[src/rtl/dot_product_sorter.sv]
// dot_product_sorter: collects a frame of complex dot-product results, forms
// re^2+im^2 for each, keeps them in a descending insertion-sort register array
// and streams the sorted list out with each result's arrival index.
//
// Ports:
//   clk, rst                      clock, synchronous active-high reset
//   in_valid/in_ready             input handshake
//   in_real, in_imag              signed result components (WIDTH bits)
//   in_last                       final result of the frame
//   out_valid/out_ready           output handshake
//   out_mag                       unsigned squared magnitude (2*WIDTH bits)
//   out_idx                       arrival index within the frame
//   out_last                      final sorted entry of the frame
//   busy                          low only when idle in FILL with nothing held
module dot_product_sorter #(
  parameter int unsigned WIDTH = 16,
  parameter int unsigned DEPTH = 8,
  parameter int unsigned IDX_W = 3
) (
  input  logic                    clk,
  input  logic                    rst,
  input  logic                    in_valid,
  output logic                    in_ready,
  input  logic signed [WIDTH-1:0] in_real,
  input  logic signed [WIDTH-1:0] in_imag,
  input  logic                    in_last,
  output logic                    out_valid,
  input  logic                    out_ready,
  output logic [2*WIDTH-1:0]      out_mag,
  output logic [IDX_W-1:0]        out_idx,
  output logic                    out_last,
  output logic                    busy
);

  localparam int unsigned MAG_W = 2 * WIDTH;
  localparam int unsigned CNT_W = IDX_W + 1;

  typedef struct packed {
    logic             vld;
    logic [MAG_W-1:0] mag;
    logic [IDX_W-1:0] idx;
  } entry_t;

  typedef enum logic [1:0] {
    FILL    = 2'd0,
    LASTINS = 2'd1,
    DRAIN   = 2'd2
  } state_t;

  state_t           state;
  state_t           state_nxt;
  entry_t           slot     [DEPTH];
  entry_t           slot_nxt [DEPTH];
  entry_t           stage;
  logic [CNT_W-1:0] count;
  logic [CNT_W-1:0] arr_cnt;
  logic [DEPTH-1:0] gt;

  logic             in_xfer;
  logic             out_xfer;
  logic             frame_end;
  logic             drain_done;

  logic signed [MAG_W-1:0] re_ext;
  logic signed [MAG_W-1:0] im_ext;
  logic signed [MAG_W-1:0] re_sq;
  logic signed [MAG_W-1:0] im_sq;
  logic [MAG_W-1:0]        mag_c;

  // Squared magnitude; both squares are non-negative so the sum fits unsigned.
  assign re_ext = MAG_W'(in_real);
  assign im_ext = MAG_W'(in_imag);
  assign re_sq  = re_ext * re_ext;
  assign im_sq  = im_ext * im_ext;
  assign mag_c  = $unsigned(re_sq) + $unsigned(im_sq);

  assign in_xfer    = in_valid & in_ready;
  assign out_xfer   = out_valid & out_ready;
  // Frame closes on in_last or on the transfer that fills the last slot.
  assign frame_end  = in_xfer & (in_last | (arr_cnt == CNT_W'(DEPTH - 1)));
  assign drain_done = out_xfer & (count == CNT_W'(1));

  // State register
  always_ff @(posedge clk) begin
    if (rst) state <= FILL;
    else     state <= state_nxt;
  end

  // Next-state logic
  always_comb begin
    state_nxt = state;
    case (state)
      FILL:    if (frame_end) state_nxt = LASTINS;
      LASTINS: state_nxt = DRAIN;
      DRAIN:   if (drain_done) state_nxt = FILL;
      default: state_nxt = FILL;
    endcase
  end

  // Output decode; everything is forced low while reset is held.
  always_comb begin
    in_ready  = 1'b0;
    out_valid = 1'b0;
    out_mag   = '0;
    out_idx   = '0;
    out_last  = 1'b0;
    busy      = 1'b0;
    if (!rst) begin
      busy = !((state == FILL) && (count == '0) && !stage.vld);
      case (state)
        FILL: in_ready = 1'b1;
        DRAIN: begin
          out_valid = 1'b1;
          out_mag   = slot[0].mag;
          out_idx   = slot[0].idx;
          out_last  = (count == CNT_W'(1));
        end
        default: ;
      endcase
    end
  end

  // Array update: shift up on drain, or insert the staged entry.
  // gt[] is monotonic (array descending, empties at the bottom), so slot i
  // shifts down exactly when the insertion point lies above it. Ties do not
  // set gt, keeping earlier arrivals ahead.
  always_comb begin
    for (int i = 0; i < DEPTH; i++) begin
      gt[i]       = !slot[i].vld || (stage.mag > slot[i].mag);
      slot_nxt[i] = slot[i];
    end
    if (state == DRAIN) begin
      if (out_xfer) begin
        for (int i = 0; i < DEPTH - 1; i++) slot_nxt[i] = slot[i+1];
        slot_nxt[DEPTH-1] = '0;
      end
    end else if (stage.vld) begin
      for (int i = 0; i < DEPTH; i++)
        if (gt[i]) slot_nxt[i] = '{vld: 1'b1, mag: stage.mag, idx: stage.idx};
      for (int i = 1; i < DEPTH; i++)
        if (gt[i-1]) slot_nxt[i] = slot[i-1];
    end
  end

  // Datapath registers
  always_ff @(posedge clk) begin
    if (rst) begin
      for (int i = 0; i < DEPTH; i++) slot[i] <= '0;
      stage   <= '0;
      count   <= '0;
      arr_cnt <= '0;
    end else begin
      for (int i = 0; i < DEPTH; i++) slot[i] <= slot_nxt[i];
      stage.vld <= in_xfer;
      if (in_xfer) begin
        stage.mag <= mag_c;
        stage.idx <= arr_cnt[IDX_W-1:0];
      end
      if (drain_done)   arr_cnt <= '0;
      else if (in_xfer) arr_cnt <= arr_cnt + CNT_W'(1);
      if (stage.vld)     count <= count + CNT_W'(1);
      else if (out_xfer) count <= count - CNT_W'(1);
    end
  end

endmodule

[config.mk]
export PLATFORM = asap7
export DESIGN_NAME = dot_product_sorter
export DESIGN_NICKNAME = d
export VERILOG_FILES = /design/src/rtl/dot_product_sorter.sv
export SDC_FILE = /design/constraint.sdc
export NUM_CORES = 2
export LEC_CHECK = 0
export BUFFER_PORTS_ARGS = -buffer_cell BUFx2_ASAP7_75t_R
export CELL_PAD_IN_SITES_DETAIL_PLACEMENT = 0
export CELL_PAD_IN_SITES_GLOBAL_PLACEMENT = 2
export CORE_MARGIN = 1.2
export CORE_UTILIZATION = 43
export CORNER = BC
export DETAILED_ROUTE_END_ITERATION = 8
export GPL_TIMING_DRIVEN = 0
export PLACE_DENSITY_LB_ADDON = 0.1
export SETUP_SLACK_MARGIN = 30.0
export SYNTH_ARGS = -nofsm -noshare
export SYNTH_HDL_FRONTEND = slang
export SYNTH_SLANG_ARGS = --single-unit
[constraint.sdc]
# times in ps, capacitances in fF
create_clock -name clk -period 1082 [get_ports clk]
set_clock_uncertainty 5 [all_clocks]
set_input_delay 108.2 -clock clk [delete_from_list [all_inputs] [get_ports clk]]
set_output_delay 108.2 -clock clk [all_outputs]
set_load 5 [all_outputs]
# Yosys cells after proc, flatten, opt, wreduce, memory -nomap -nowiden
# Memories as Yosys holds them, arrays and structs flattened.
# Cells that the tools add are included.
# classes
bitwise	13
mux	45
order_cmp	8
n_reduce_logical	25
multipliers	2
add_sub_neg	4
n_eq_ne	6
# ops
operator	n
$mux 288	3
$mux 36	23
$gt 32x32->1	8
$mul 16x16->32	2
$mux 32	2
$add 32x32->32	1
$logic_not 1->1	10
$mux 1	10
$or 1x1->1	9
$add 4x1->4 const B	2
$logic_or 1x1->1	8
$mux 4	2
$mux 3	2
$pmux 2 s3	1
$and 1x1->1	4
$eq 4x1->1 const B	1
$eq 4x3->1 const B	1
$logic_not 4->1	1
$mux 2	2
$ne 2x2->1 const B	2
$sub 4x1->4 const B	1
$eq 2x1->1 const B	1
$eq 2x2->1 const B	1
$logic_and 1x1->1	2
4 further kinds	4
# word_totals
input_bits	37
ram_bits	288
wordCells	110
mem_count	1
output_inout_bits	39
register_bits	46
# memory_table
memory	depth	width	rd	rd_clocked_by_memory_dff	write_ports	line_no	source
slot	8	36	8	0	8	52	entry_t slot [DEPTH];

# Longest topological paths before layout
# logic_depth
depth_word	7
mapped_depth	31
mapped_depth_nobuf	30

# Worst setup path after synthesis
# OpenSTA, ideal clock, no wires.
# synth_timing
path_type	in2reg
startpoint	input in_real[2]
endpoint	register stage[34] (netlist bit)
arrival_ps	835.3
setup_ps	14.1
path_buffers	3
stages	29
required_ps	1062.9
path_slack_ps	227.6
path_cell_list	BUFx2 BUFx2 BUFx2 NAND2x1 FAx1 XNOR2x2 XNOR2x2 FAx1 INVx1 FAx1 INVx1 FAx1 INVx1 FAx1 INVx1 FAx1 INVx1 FAx1 MAJx2 OA211x2 OR4x1 AO21x1 AO222x2 AND2x2 OA21x2 OR2x2 OA21x2 XNOR2x2 OAI21x1
# synth_via
elab_chain_len	2
# synth_lines
item	line_no	source
start: declaration	24	input logic signed [WIDTH-1:0] in_real,
$mul 16x16->32	73	assign re_sq = re_ext * re_ext;
$add 32x32->32	75	assign mag_c = $unsigned(re_sq) + $unsigned(im_sq);
end: declaration	54	entry_t stage;
# No other way between the ends.
# A chain may end at the register's enable or synchronous reset.

# Worst setup path after layout
# layout_timing
startpoint	input in_imag[0]
endpoint	register stage[33] (netlist bit)
# layout_via
elab_chain_len	2
# layout_lines
item	line_no	source
start: declaration	25	input logic signed [WIDTH-1:0] in_imag,
$mul 16x16->32	74	assign im_sq = im_ext * im_ext;
$add 32x32->32	75	
# No other way between the ends.

==> run metrics <==
status=completed; via count=between 40,000 and 50,000; worst slew pin tran=between 100 and 150 ps; largest stage delay on the critical path=roughly 73 ps; Place WS=roughly 130 ps; register area share after synthesis=0.1598; vias per inst=between 8 and 9; Die Span X=between 40 and 50 um; boundary pin count=between 70 and 80; multi-input logic area=about 440 um2; FF+latch area=~97 um2; Final Net Count=~5,600; drt pass-1 iters=6; H-tree depth=1; Synth Warn #=1; Mapped Area=about 610 um2; later-pin clock latency in the skew report=73 ps; row cnt=138; routed length per instance=between 3 and 4 um; Finished Layout Cells=5,516; RSZ-0062 raised after global routing=false; Post-Syn Nets=roughly 5,500; Routed WL=between 15,000 and 20,000 um; Critical Path End Type=flop; Detailed Place HPWL=between 15,000 and 20,000 um; worst setup margin=between 200 and 250 ps; Post-CTS Setup Bufs=0; Port Buffers=60; post-synth top area cell=DFFHQNx1; layout cell share with drive strength beyond 1=0.4035; vias in the first global route=around 41,000; # setup viols final=0; CTS root buf=BUFx8; clk sinks=between 300 and 400; Max Freq=1.135 GHz; CTS tree=done; crit start category=input pin; fill count=slightly below 8,000; Post-CTS Resized=0; Antenna Cells=0; CP required=roughly 1100 ps; Top FF cell, synth=DFFHQNx1; CP max-delay cell=INVx1; Synth cell types=52; Remaining DRCs=0; clk buf depth=3; Slew Viols, Final=0; total CTS buffers=20; DRT iter0 DRCs=roughly 1,200; synthesized flop and latch total=~330; core box area=about 0.0014 mm2; number of max-cap violations=0; die area=0.001604 mm2; WS Path Type=input pin to flop; Avg Cell Area, Syn=0.1201 um2; period utilization=0.8143; Total GRT Usage=0.1353; first-pass GRT wire length=between 20,000 and 30,000 um; final count of hold timing violations=0; Reg clk slew, reported paths=approximately 13 ps; RePlAce Congestion=0.6371; antenna-violating nets left=0; Placed Cells incl. Taps=5,481; most common cell in the synthesized netlist=INVx1; worst-path fanout max=10; Initial Util=0.4351; top post-synthesis cells by count=820 x INVx1, 432 x AND2x2, 380 x FAx1; Yosys top cell area share=0.1598; DIE HEIGHT=40.04 um; Post-Synthesis Cells=around 5,100; Post-synth ARST share=0; Synth-to-Final Area Change=3.682%; leading post-synthesis cells by cell area=DFFHQNx1 16%, FAx1 13%, XNOR2x2 9.7%; HP Class=flop to flop; Tmin final=881.0 ps; Setup TNS Final=0 ps; fin util=0.4512; largest net degree at the start of global routing=23; cts hold-fix bufs=0; CP arrival=around 930 ps; Slew headroom=0.6273; grt ovf=0
[metrics by stage]
| step | hold slack, ps | area (um2) |
|---|---|---|
| floorplan | 35.04 | 609.4 |
| global placement | 36.28 | 623.8 |
| detailed placement | 36.01 | 623.8 |
| CTS | 36.65 | 631.8 |
| global route | 38.81 | 631.8 |
| finish | 37.18 | 631.8 |
[per-layer routing]
| metal | GRT usage | up-vias | wire length [um] |
|---|---|---|---|
| M7 | 0 | - | 0 |
| M6 | 0 | 0 | 1 |
| M5 | 0.01470 | 2 | 290 |
| M4 | 0.01562 | 164 | 1089 |
| M3 | 0.3207 | 2061 | 10340 |
| M2 | 0.2946 | 27190 | 6921 |
| M1 | - | 16250 | - |
[worst max-delay path, delay by kind of cell]
family,cells,cell delay (ps)
fa+ha+maj,15,469
buf+inv,9,202
simple gates,2,93
compound gates,2,24
xor+xnor,1,21
[flip-flops by register name (all words and copies together) (netlist names)]
name / flops
slot: 288
stage: 36
arr_cnt: 4
count: 4
state: 2
[layout by cell type (no fill, tap or decap), drive strengths merged, types with 5 or more instances in the layout]
master / synthesis / routed
OR2: 53 / 53
AND3: 100 / 100
DFFHQN: 334 / 334
OR3: 118 / 118
OAI22: 5 / 5
NAND2: 353 / 353
AO211: 5 / 5
AO22: 77 / 77
AO32: 21 / 21
OA211: 323 / 323
AND5: 14 / 14
OAI21: 50 / 50
MAJ: 168 / 168
AO221: 164 / 164
AOI211: 139 / 139
NOR2: 120 / 120
AOI221: 12 / 12
OR5: 5 / 5
AO21: 176 / 176
XOR2: 112 / 112
OA22: 16 / 16
AO222: 8 / 8
AOI21: 99 / 99
OR4: 42 / 42
FA: 380 / 380
AOI22: 19 / 19
INV: 834 / 838
XNOR2: 372 / 372
AND2: 435 / 435
BUF: 388 / 479
OA21: 85 / 85
AND4: 30 / 30
[path summary, 6_finish.rpt]
check	start	end	slack, ps	cells past startpoint
min reg2reg	arr_cnt[3]	state[0]	37	1
max	in_imag[0]	stage[33]	201	29
max reg2reg	stage[30]	slot[1][66]	673	13
min	arr_cnt[3]	state[0]	37	1
[area by class of cell]
cell class | instances | area share
Inverter | 834 | 0.05820
Clock inverter | 4 | 0.0006000
Tap cell | 346 | 0.01597
Sequential cell | 334 | 0.1542
Buffer | 388 | 0.04837
Clock buffer | 31 | 0.01202
Multi-Input combinational cell | 3519 | 0.7038
Timing Repair Buffer | 60 | 0.006923
[logic make-up (layout without fill, tap and decap cells)]
| family | Yosys count | after routing | share of synthesized area |
|---|---|---|---|
| and+or+nand+nor | 1275 | 1275 | 0.1871 |
| buffers and inverters | 1222 | 1317 | 0.1105 |
| DFF | 334 | 334 | 0.1598 |
| adders and majority gates | 548 | 548 | 0.1635 |
| AOI/OAI and AO/OA | 1212 | 1212 | 0.2516 |
| xor gates and xnor gates | 484 | 484 | 0.1275 |
Power is left out: the tool's default activity adds up to more than one toggle a clock period on the data nets, which glitch-free logic cannot reach.
